[config.mk]
export PLATFORM = ihp-sg13g2
export DESIGN_NAME = mux_scan_seq
export DESIGN_NICKNAME = d
export VERILOG_FILES = /design/src/rtl/mux_scan_seq.sv
export SDC_FILE = /design/constraint.sdc
export NUM_CORES = 1
export LEC_CHECK = 0
export ABC_AREA = 1
export BUFFER_PORTS_ARGS = -buffer_cell sg13g2_buf_4
export CORE_UTILIZATION = 55
export DETAILED_ROUTE_END_ITERATION = 16
export GPL_ROUTABILITY_DRIVEN = 0
export PLACE_DENSITY = 0.81
export RECOVER_POWER = 100
export SYNTH_ARGS = -nofsm -noshare
export SYNTH_HDL_FRONTEND = slang
export SYNTH_SLANG_ARGS = --single-unit
[constraint.sdc]
create_clock -name clk -period 1.2 [get_ports clk]
set_input_delay 0.06 -clock clk [delete_from_list [all_inputs] [get_ports clk]]
set_output_delay 0.06 -clock clk [all_outputs]
set_load 0.01 [all_outputs]
[src/rtl/mux_scan_seq.sv]
// Scan sequencer: steps the 16:1 mux select through the enabled channels and streams each sampled byte.
// Latency: first beat valid k+1 edges after start (k = lowest enabled channel); next beat j-i edges after a handshake.
// Backpressure: a beat is held stable in SEND until out_ready; scanning pauses for the whole stall.
module mux_scan_seq #(
  parameter int N_CH   = 16,
  parameter int SEL_W  = 4,
  parameter int DATA_W = 8
) (
  input  logic              clk,
  input  logic              reset,
  input  logic              start,
  input  logic [N_CH-1:0]   ch_mask,
  output logic [SEL_W-1:0]  mux_sel,
  input  logic [DATA_W-1:0] mux_data,
  output logic              out_valid,
  input  logic              out_ready,
  output logic [DATA_W-1:0] out_data,
  output logic [SEL_W-1:0]  out_ch,
  output logic              out_last,
  output logic              busy,
  output logic              done
);

  typedef enum logic [1:0] {S_IDLE, S_FIND, S_SEND} state_t;

  localparam logic [SEL_W-1:0] IDX_ONE = SEL_W'(1);

  state_t              r_state, w_state_nx;
  logic [SEL_W-1:0]    r_idx, w_idx_nx;
  logic [N_CH-1:0]     r_mask, w_mask_nx;
  logic                r_valid, w_valid_nx;
  logic [DATA_W-1:0]   r_data, w_data_nx;
  logic [SEL_W-1:0]    r_ch, w_ch_nx;
  logic                r_last, w_last_nx;
  logic                r_done, w_done_nx;

  // Bits of the latched mask at and above the current index; the channel is
  // the last of the frame when nothing above it remains set.
  logic [N_CH-1:0]     w_hi_bits;
  logic                w_is_last;

  assign w_hi_bits = r_mask >> r_idx;
  assign w_is_last = (w_hi_bits[N_CH-1:1] == '0);

  // Select is the registered index itself so the mux sees a glitch-free value.
  assign mux_sel   = r_idx;
  assign out_valid = r_valid;
  assign out_data  = r_data;
  assign out_ch    = r_ch;
  assign out_last  = r_last;
  assign busy      = (r_state != S_IDLE);
  assign done      = r_done;

  // Next-state and next-datapath decode; everything holds unless a state moves it.
  always_comb begin
    w_state_nx = r_state;
    w_idx_nx   = r_idx;
    w_mask_nx  = r_mask;
    w_valid_nx = r_valid;
    w_data_nx  = r_data;
    w_ch_nx    = r_ch;
    w_last_nx  = r_last;
    w_done_nx  = 1'b0;
    case (r_state)
      S_IDLE: begin
        if (start) begin
          if (ch_mask != '0) begin
            w_mask_nx  = ch_mask;
            w_idx_nx   = '0;
            w_state_nx = S_FIND;
          end else begin
            // Empty frame: complete immediately without touching the mux.
            w_done_nx = 1'b1;
          end
        end
      end
      S_FIND: begin
        if (r_mask[r_idx]) begin
          w_data_nx  = mux_data;
          w_ch_nx    = r_idx;
          w_last_nx  = w_is_last;
          w_valid_nx = 1'b1;
          w_state_nx = S_SEND;
        end else begin
          // A higher set bit always exists here, so the index cannot wrap.
          w_idx_nx = r_idx + IDX_ONE;
        end
      end
      S_SEND: begin
        if (r_valid && out_ready) begin
          w_valid_nx = 1'b0;
          if (r_last) begin
            w_done_nx  = 1'b1;
            w_idx_nx   = '0;
            w_state_nx = S_IDLE;
          end else begin
            w_idx_nx   = r_idx + IDX_ONE;
            w_state_nx = S_FIND;
          end
        end
      end
      default: begin
        w_state_nx = S_IDLE;
        w_idx_nx   = '0;
        w_valid_nx = 1'b0;
      end
    endcase
  end

  // State register.
  always_ff @(posedge clk or posedge reset) begin
    if (reset) r_state <= S_IDLE;
    else       r_state <= w_state_nx;
  end

  // Datapath registers: index, latched mask, output beat and done pulse.
  always_ff @(posedge clk or posedge reset) begin
    if (reset) begin
      r_idx   <= '0;
      r_mask  <= '0;
      r_valid <= 1'b0;
      r_data  <= '0;
      r_ch    <= '0;
      r_last  <= 1'b0;
      r_done  <= 1'b0;
    end else begin
      r_idx   <= w_idx_nx;
      r_mask  <= w_mask_nx;
      r_valid <= w_valid_nx;
      r_data  <= w_data_nx;
      r_ch    <= w_ch_nx;
      r_last  <= w_last_nx;
      r_done  <= w_done_nx;
    end
  end

endmodule

==> results by group, run 1 <==
Outcome
  – Status: completed

STA
  – Fmax: 0.8468 GHz
  – Setup Skew: 6.225 ps
  – Hold_ws: approximately 6.7 ps
  – Count of final setup violators: 0
  – Final hold violation count: 0
  – Unrepaired setup endpoints after global routing: true
  – Relative slew slack: 0.9169
  – Max-fanout violation count: 0
  – Final period utilization: 0.9841
  – Fin crit period: ~1200 ps
  – Max Slew Vio Count: 0
  – Tightest Pin Transition: 208.4 ps
  – Setup TNS: 0 ps

Pwr
  – Sequential share of power: 0.501
  – P_leak: 0.1290 uW
  – Pwr dens: around 1100 mW/mm^2
  – Switching pwr: 1605 uW
  – Max IR drop VDD: 10.87 mV
  – Combinational share of power: 0.392
  – Clock power frac: 0.107
  – Power Internal: 3649 uW
  – Switch share: 0.3055

Worst setup path
  – Setup crit start kind: flip-flop
  – Crit path max fanout: 8
  – Kind of critical path: flip-flop to flip-flop
  – CP arrival: approximately 1300 ps
  – Setup crit end kind: flip-flop
  – Worst EP required: 1290 ps

Detailed routing
  – Metal4 wire len: 314 microns
  – Highest metal used: Metal4
  – Total number of vias: 1958
  – Antenna viol nets, final: 0
  – Wire per inst: 19.99 microns
  – Detailed Route Iter0 Violations: 127
  – DRC errors left: 0
  – TritonRoute pass-1 iters: 5
  – Post-Route WL: roughly 7.2 mm
  – Vias per cell: 5.409
  – Metal3 Wirelength: slightly below 3 mm
  – Wire length on Metal2: 3.979 mm

Clocking
  – Clock Path Buffers: 2
  – CTS Buf Count: 9
  – CTS root buf: buf_4
  – CTS tree: built
  – Worst skew pair latency: 230 ps
  – Clock sink count: 37
  – CTS H-tree depth: 3
  – CTS clk-pin slew, worst paths: ~40 ps

Placement
  – I/O Buffers: 47
  – Cell Area, Placed: 0.004596 sq mm
  – DP HPWL: 5.552 mm

Floorplanning
  – DIE AREA: 0.01377 sq mm
  – Core ar.: 0.006477 sq mm
  – Die Wd: 117.3 microns
  – I/O Pins: 48
  – # Taps: 0
  – Starting Density: 0.5756
  – Die Span Y: 117.3 microns
  – FP Rows: 21

Global routing
  – Largest net degree at the start of global routing: 9
  – Vias in the first global route: about 1900
  – GRT overflow: 0
  – Initial antenna violation count: 0
  – Total Routing Usage GR: 0.07502
  – First-pass GRT wire length: 11.46 mm

Synth
  – Synth cell types: 20
  – #FFs+latches synth: 37
  – Post-Syn Nets: between 200 and 300
  – Seq/Total Area, Yosys: 0.4861
  – Post-synth top flop: dfrbpq_1
  – Mapped Cells: 265
  – Synth Warn #: 1
  – Cell Area, Synth: 0.003729 sq mm
  – Avg Synthesized Cell Area: 14.07 sq um

Layout
  – Fill count: approximately 310
  – # nets final: 389
  – Synth-to-Final Area Change: 31.39%
  – Layout cell share with drive strength beyond 1: 0.2210
  – Inserted Diodes: 0
  – Design area: 0.004899 sq mm

Run
  – MaxCap Viol Count: 0

Hold path
  – HP Class: primary input to flip-flop
metrics by stage:
step / cells / worst slack, ps / power [uW] / util
2_1_floorplan: 265 / 110.7 / 3843 / -
3_3_place_gp: 342 / 34.04 / 4436 / 0.7095
3_5_place_dp: 342 / -21.88 / 4503 / 0.7095
4_1_cts: 356 / 5.091 / 5114 / 0.7387
5_1_grt: 362 / -82.92 / 5618 / 0.7563
6_report: 362 / 19.08 / 5254 / 0.7563
registers in the layout, indices dropped and copies added, names as in the netlist:
register / cells
out_data: 8
out_ch: 4
out_last: 1
done: 1
r_mask: 16
r_state: 2
mux_sel: 4
out_valid: 1
final cells by class:
| cell class | count | area (sq um) | share of cell area |
|---|---|---|---|
| sequential | 37 | 1816 | 0.3707 |
| multi-input combinational | 178 | 1555 | 0.3174 |
| timing repair buffer | 96 | 1158 | 0.2363 |
| inverter | 39 | 223.2 | 0.04556 |
| clock buffer | 9 | 130.6 | 0.02667 |
| clock inverter | 3 | 16.33 | 0.003333 |
worst max-delay path, stage by stage (launching register included):
cell,delay [ps]
dfrbpq_2,220
inv_4,50
buf_8,80
nand2_1,60
nand3_1,70
a21oi_2,60
nor2_2,70
nand3_1,120
buf_4,130
buf_8,90
o21ai_1,100
worst paths after layout:
| path | start | to | slack [ps] | cells after the start |
|---|---|---|---|---|
| max in group asynchronous | reset | mux_sel[3] | 380 | 4 |
| worst max register to register | mux_sel[0] | out_data[4] | 20 | 10 |
| worst min register to register | out_data[2] | out_data[2] | 290 | 2 |
| worst max-delay path | mux_sel[0] | out_data[4] | 20 | 10 |
| worst min-delay path | mux_data[7] | out_data[7] | 7 | 3 |
| min in group asynchronous | reset | r_mask[11] | 310 | 2 |
logic make-up (layout without fill, tap and decap cells):
logic type,count (synthesis),count (layout),synth area share
buffers and inverters,50,147,0.1139
muxes,1,1,0.004866
and+or+nand+nor,130,130,0.2788
AOI/OAI and AO/OA,47,47,0.1163
DFF,37,37,0.4861
metal layers:
layer / vias to the layer above / track usage
Metal1: 1070 / -
Metal2: 825 / 0.2047
Metal3: 63 / 0.1066
Metal4: 0 / 0.002075
Metal5: - / 0
synth_stat cells (4+ instances only):
cell type   n  area (sq um)
nand2_2     6         65.32
nor2_1     14         101.6
dfrbpq_1   37          1813
o21ai_1    37         335.7
nand2_1    77         558.8
inv_1      37         201.4
nand4_1     5         54.43
a21oi_1     8         72.58
buf_2       4         36.29
nand3_1    21         190.5
buf_8       7         165.1
layout by cell type (no fill, tap or decap), drive strengths merged:
cell         synthesis  layout
a21oi                9       9
inv                 39      42
mux2                 1       1
dlygate4sd2          0      12
o21ai               37      37
nand2               83      83
nand2b               1       1
buf                 11      90
nor2b                2       2
dfrbpq              37      37
dlygate4sd3          0       3
a22oi                1       1
nand3               21      21
nand4                5       5
nor2                15      15
nor3                 2       2
nand3b               1       1
power by group through the flow:
stage | Clock (uW) | Sequential, uW | Combinational, uW
floorplan | 0 | 2610 | 1230
global placement | 0 | 2630 | 1810
CTS | 571 | 2630 | 1920
finish | 562 | 2630 | 2060
global route | 628 | 2680 | 2310
detailed placement | 0 | 2640 | 1870
repair_timing:
item	4_1_cts	5_1_grt
setup buffers	1	4
cloned	0	0
pin swaps	0	11
hold buffers	1	2
endpoints found under the setup margin	10	19
endpoints found under the hold margin	1	2
resized for setup	2	26
(Power assumes the default switching activity.)
==> inputs of run 2 (changes only) <==
Settings changed: ABC_AREA 1 to default, CORE_UTILIZATION 55 to 54.
==> run 2 against run 1 <==
Against the previous run: the run now ends with setup timing unresolved; wire length fell by 1.1%; setup slack got worse by 110 ps; register-to-register slack got worse by 110 ps; power rose by 0.12%; maximum frequency fell by 8.5%; clock-buffer cell count did not move; global-route usage rose by 0.15 points; hold slack improved by 20 ps; core utilization rose by 1.5 points; die area fell by 3.4%; clock power barely moved; critical endpoint is now mux_sel[1]; highest routed layer is now Metal5.
==> results by group, run 2 <==
Outcome
  – Status: finished, violations left
  – Failing checks: setup timing

Worst setup path
  – Worst EP required: 1280 ps
  – Reg-to-Reg Start: mux_sel[1]
  – Setup crit start kind: flip-flop
  – FF-to-FF path depth: 6
  – Highest-delay cell along the critical path: mux4_1
  – Crit path max fanout: 5
  – CP arrival: 1370 ps
  – Buf/Inv on CP: 0
  – WP depth: 6
  – CP max stage delay: 270 ps
  – Kind of critical path: flip-flop to flip-flop
  – R2R Setup Slk: -90 ps
  – FF-to-FF End: mux_sel[1]
  – Setup crit end kind: flip-flop
  – Top Family by Delay on Critical Path: multiplexers
  – Crit path cell chain: mux4_1 -> mux4_1 -> nand2_2 -> nand2_2 -> or2_1 -> o21ai_1

Floorplanning
  – Starting Density: 0.5786
  – DIE AREA: approximately 0.013 sq mm
  – Die Wd: 115.3 microns
  – I/O Pins: 48
  – FP Rows: 20
  – Core ar.: 0.006024 sq mm
  – Die Span Y: 115.3 microns
  – # Taps: 0

STA
  – Setup Skew: 6.675 ps
  – Relative slew slack: 0.9127
  – Fin crit period: 1291 ps
  – Final hold violation count: 0
  – Count of final setup violators: 15
  – Tightest Pin Transition: 218.9 ps
  – Unrepaired setup endpoints after global routing: true
  – Max-fanout violation count: 0
  – Final period utilization: 1.076
  – Fmax: 0.7747 GHz
  – Max Slew Vio Count: 0
  – Final worst slack: -90.83 ps
  – Setup TNS: -648.7 ps
  – Hold_ws: 26.72 ps

Layout
  – Max reg flops: 16
  – Commonest non-fill, non-tap cell in the layout: buf_1
  – Design area: 0.004648 sq mm
  – Inserted Diodes: 0
  – Commonest cells after routing, fill and taps aside: buf_1, buf_4, dfrbpq_1
  – Final Non-Filler Cells: 271
  – Synth-to-Final Area Change: 33.37%
  – Largest Register: r_mask
  – # nets final: 298
  – Layout cell share with drive strength beyond 1: 0.2030

Synth
  – Seq/Total Area, Yosys: 0.5201
  – Most common cell in the netlist: dfrbpq_1
  – Post-synth top flop: dfrbpq_1
  – Post-synth top cells: dfrbpq_1, mux2_1, o21ai_1
  – Synth top area cells: dfrbpq_1, mux2_1, mux4_1
  – Synth cell types: 25
  – Cell Area, Synth: around 0.0035 sq mm
  – #FFs+latches synth: 37
  – Avg Synthesized Cell Area: 20.87 sq um
  – Synth Warn #: 1
  – Post-Syn Nets: about 200
  – Yosys top cell area share: 0.5201
  – Mapped Cells: 167
  – Yosys top cell by area: dfrbpq_1

Detailed routing
  – Vias per cell: 6.144
  – Antenna viol nets, final: 0
  – Wire per inst: about 26 microns
  – Post-Route WL: about 7.2 mm
  – Total number of vias: about 1700
  – DRC errors left: 0
  – Wire length on Metal2: 3.981 mm
  – Detailed Route Iter0 Violations: roughly 140
  – TritonRoute pass-1 iters: 4
  – Metal4 wire len: between 300 and 400 microns
  – Metal3 Wirelength: 2.870 mm

Global routing
  – Largest net degree at the start of global routing: 9
  – Vias in the first global route: approximately 1700
  – GRT overflow: 0
  – Initial antenna violation count: 0
  – First-pass GRT wire length: approximately 12 mm
  – Total Routing Usage GR: 0.07652

Hold path
  – Hold EP: r_mask[9]
  – HP Class: primary input to flip-flop
  – Hold Startpoint: ch_mask[9]
  – Hold path depth: 2

Clocking
  – CTS Buf Count: 9
  – CTS root buf: buf_4
  – Worst skew pair latency: approximately 220 ps
  – CTS tree: built
  – Hold Buf Count CTS: 0
  – CTS H-tree depth: 3
  – Clock Path Buffers: 2
  – CTS clk-pin slew, worst paths: 40 ps
  – Clock sink count: 37

Placement
  – DP Cell Count: approximately 250
  – DP HPWL: 5.753 mm
  – Cell Area, Placed: 0.004442 sq mm
  – Pre-CTS setup slack: -71.74 ps
  – I/O Buffers: 47

Pwr
  – P_leak: 0.1213 uW
  – Pwr dens: roughly 1100 mW/mm^2
  – Max IR drop VDD: 12.41 mV

Run
  – MaxCap Viol Count: 0
-- run 2: per-layer routing --
layer   global-route usage  part of all wire  up-vias
Metal5                   0           0.00042        -
Metal4                   0             0.042        2
Metal3              0.1079              0.40       64
Metal2              0.2118              0.56      746
Metal1                   -                 -      853
-- run 2: worst max-delay path by stage --
stage	start	endpoint	slack, ps
2_1_floorplan	mux_sel[2]	mux_sel[0]	-30
3_3_place_gp	ch_mask[2]	mux_sel[2]	-8
3_5_place_dp	mux_sel[1]	mux_sel[1]	-70
4_1_cts	mux_sel[1]	mux_sel[1]	-70
5_1_grt	mux_sel[2]	out_last	-130
6_report	mux_sel[1]	mux_sel[1]	-90
-- run 2: area by class of cell --
cell class / instances / area (sq um)
fill: 258 / 1375
clock buffer: 9 / 130.6
inverter: 5 / 29.03
clock inverter: 3 / 16.33
multi-input combinational: 116 / 1528
sequential: 37 / 1816
timing repair buffer: 101 / 1129
-- run 2: stage by stage --
| stage | utilization | total power, uW |
|---|---|---|
| global route | 0.7717 | 5533 |
| finish | 0.7717 | 5261 |
| floorplan | - | 3848 |
| global placement | 0.7373 | 4565 |
| detailed placement | 0.7373 | 4657 |
| CTS | 0.7669 | 5261 |
-- run 2: repair_timing --
item / CTS / global route
setup buffers: 4 / 3
gates cloned: 0 / 0
pin swaps: 1 / 4
resized for setup: 1 / 6
setup endpoints to repair: 15 / 16
-- run 2: power breakdown --
| group | switching (uW) | internal [uW] | total, uW |
|---|---|---|---|
| clock network | 278 | 282 | 560 |
| registers | 210 | 2380 | 2590 |
| logic | 908 | 1210 | 2110 |
-- run 2: logic make-up after synthesis --
| logic type | count (synthesis) | share of synthesized area |
|---|---|---|
| flip-flops | 37 | 0.5201 |
| AND/OR/NAND/NOR | 45 | 0.1166 |
| multiplexers | 37 | 0.2270 |
| buffers and inverters | 14 | 0.04269 |
| AO/OA/AOI/OAI | 34 | 0.09366 |
==> inputs of run 3 (changes only) <==
Settings changed: CELL_PAD_IN_SITES_DETAIL_PLACEMENT from default to 0, CELL_PAD_IN_SITES_GLOBAL_PLACEMENT from default to 1, CORE_UTILIZATION 54 to 44, PLACE_DENSITY 0.81 to default, PLACE_DENSITY_LB_ADDON from default to 0.1.
==> run 3 against run 2 <==
Against the previous run: the run still ends with setup timing unresolved; core utilization down 17 points; sequential power about the same; via count down 1.9%; sequential share of layout area up 0.32 points; setup slack better by 37 ps; hold slack worse by 0.61 ps; maximum frequency up 3.0%.
==> results by group, run 3 (synthesized netlist as in run 2, its figures left out) <==
Detailed routing
  – Antenna viol nets, final: 0
  – Wire length on Metal2: 4.064 mm
  – Total number of vias: 1634
  – Wire per inst: 26.28 microns
  – DRC errors left: 0
  – Post-Route WL: 7.095 mm
  – Metal4 wire len: 203 microns
  – Highest metal used: Metal4
  – Detailed Route Iter0 Violations: slightly above 100
  – Vias per cell: 6.052
  – Metal3 Wirelength: 2.827 mm
  – TritonRoute pass-1 iters: 4

Floorplanning
  – I/O Pins: 48
  – Starting Density: 0.4539
  – Die Wd: ~120 microns
  – Die Span Y: 124 microns
  – # Taps: 0
  – FP Rows: 23
  – Core ar.: 0.007679 sq mm
  – DIE AREA: 0.01538 sq mm

STA
  – Setup TNS: -501.2 ps
  – Relative slew slack: 0.9089
  – Fmax: roughly 0.8 GHz
  – Final period utilization: 1.045
  – Final worst slack: -53.63 ps
  – Max-fanout violation count: 0
  – Count of final setup violators: 14
  – Fin crit period: 1254 ps
  – Tightest Pin Transition: roughly 230 ps
  – Final hold violation count: 0
  – Max Slew Vio Count: 0
  – Unrepaired setup endpoints after global routing: true
  – Setup Skew: 6.542 ps

Layout
  – Design area: 0.004610 sq mm
  – Max reg flops: 16
  – Commonest non-fill, non-tap cell in the layout: buf_1
  – Inserted Diodes: 0
  – Commonest cells after routing, fill and taps aside: buf_1, buf_4, dfrbpq_1
  – Synth-to-Final Area Change: 32.27%
  – # nets final: 294
  – Layout cell share with drive strength beyond 1: 0.1889
  – Layout Utilization: 0.6004
  – Largest Register: r_mask

Pwr
  – Max IR drop VDD: 6.752 mV
  – P_leak: between 0.2 and 0.25 uW
  – Pwr dens: 1123 mW/mm^2

Worst setup path
  – Worst EP required: 1300 ps
  – Setup crit end kind: flip-flop
  – Crit path max fanout: 6
  – Kind of critical path: flip-flop to flip-flop
  – CP arrival: about 1400 ps
  – Setup crit start kind: flip-flop

Clocking
  – Hold Buf Count CTS: 0
  – Clock sink count: 37
  – CTS root buf: buf_4
  – CTS clk-pin slew, worst paths: roughly 40 ps
  – CTS Buf Count: 9
  – CTS tree: built
  – Clock Path Buffers: 2
  – CTS H-tree depth: 3
  – Worst skew pair latency: 220 ps

Global routing
  – First-pass GRT wire length: 11.33 mm
  – Largest net degree at the start of global routing: 9
  – Total Routing Usage GR: 0.06710
  – GRT overflow: 0
  – Initial antenna violation count: 0
  – Vias in the first global route: 1711

Outcome
  – Failing checks: setup timing
  – Status: finished, violations left

Placement
  – DP HPWL: 5.799 mm
  – I/O Buffers: 47
  – Cell Area, Placed: between 0.004 and 0.005 sq mm

Hold path
  – HP Class: primary input to flip-flop

Run
  – MaxCap Viol Count: 0
[run 3: cell types whose count changed in the layout (fill, tap and decap cells not counted)]
cell,change
nor2_2,-1
nor2_1,+1
buf_4,-4
buf_2,+2
buf_8,-1
dlygate4sd2_1,+2
[run 3: area by class of cell]
cell class / count / area [sq um]
Clock buffer: 12 / 152.4
Clock inverter: 3 / 16.33
Fill cell: 426 / 3068
Inverter: 5 / 29.03
Multi-Input combinational cell: 116 / 1524
Sequential cell: 37 / 1816
Timing Repair Buffer: 97 / 1072
[run 3: worst max-delay path, cell delays in order, from the launching register on]
cell and delay [ps]:
dfrbpq_2 260, mux4_1 280, mux4_1 210, nand2_2 60
buf_1 90, buf_8 90, mux2_1 150
[run 3: final timing paths]
check                            startpoint          end  slack [ps]  depth (start not counted)
worst max-delay path             mux_sel[1]  out_data[2]         -50                          6
worst min-delay path            mux_data[7]  out_data[7]          30                          2
worst max register to register   mux_sel[1]  out_data[2]         -50                          6
worst min register to register    out_ch[1]    out_ch[1]         290                          2
max in group asynchronous             reset   mux_sel[3]         550                          3
min in group asynchronous             reset   mux_sel[2]         360                          2
[run 3: what timing repair did]
action | 4_1_cts | 5_1_grt
endpoints found under the setup margin | 14 | 18
endpoints found under the hold margin | 0 | 0
gates resized for setup | 1 | 4
setup buffers | 4 | 1
[run 3: power by group]
| part | switching (uW) | total [uW] | internal (uW) |
|---|---|---|---|
| clock network | 282 | 592 | 310 |
| registers | 209 | 2590 | 2380 |
| logic | 854 | 2000 | 1150 |
[run 3: metal layers]
layer,GRT usage,vias up
Metal1,-,851
Metal2,0.1845,743
Metal3,0.09561,40
Metal4,0,0
Metal5,0,-
[run 3: metrics by stage]
step / instances / power (uW) / hold WS (ps) / setup slack [ps]
after floorplan: 167 / 3848 / 171.1 / -28.20
after global placement: 251 / 4642 / 251.2 / 9.526
after detailed placement: 251 / 4689 / 257.0 / -36.72
after CTS: 270 / 5339 / 15.49 / -43.54
after global routing: 270 / 5489 / 1.418 / -116.3
final: 270 / 5178 / 26.11 / -53.63
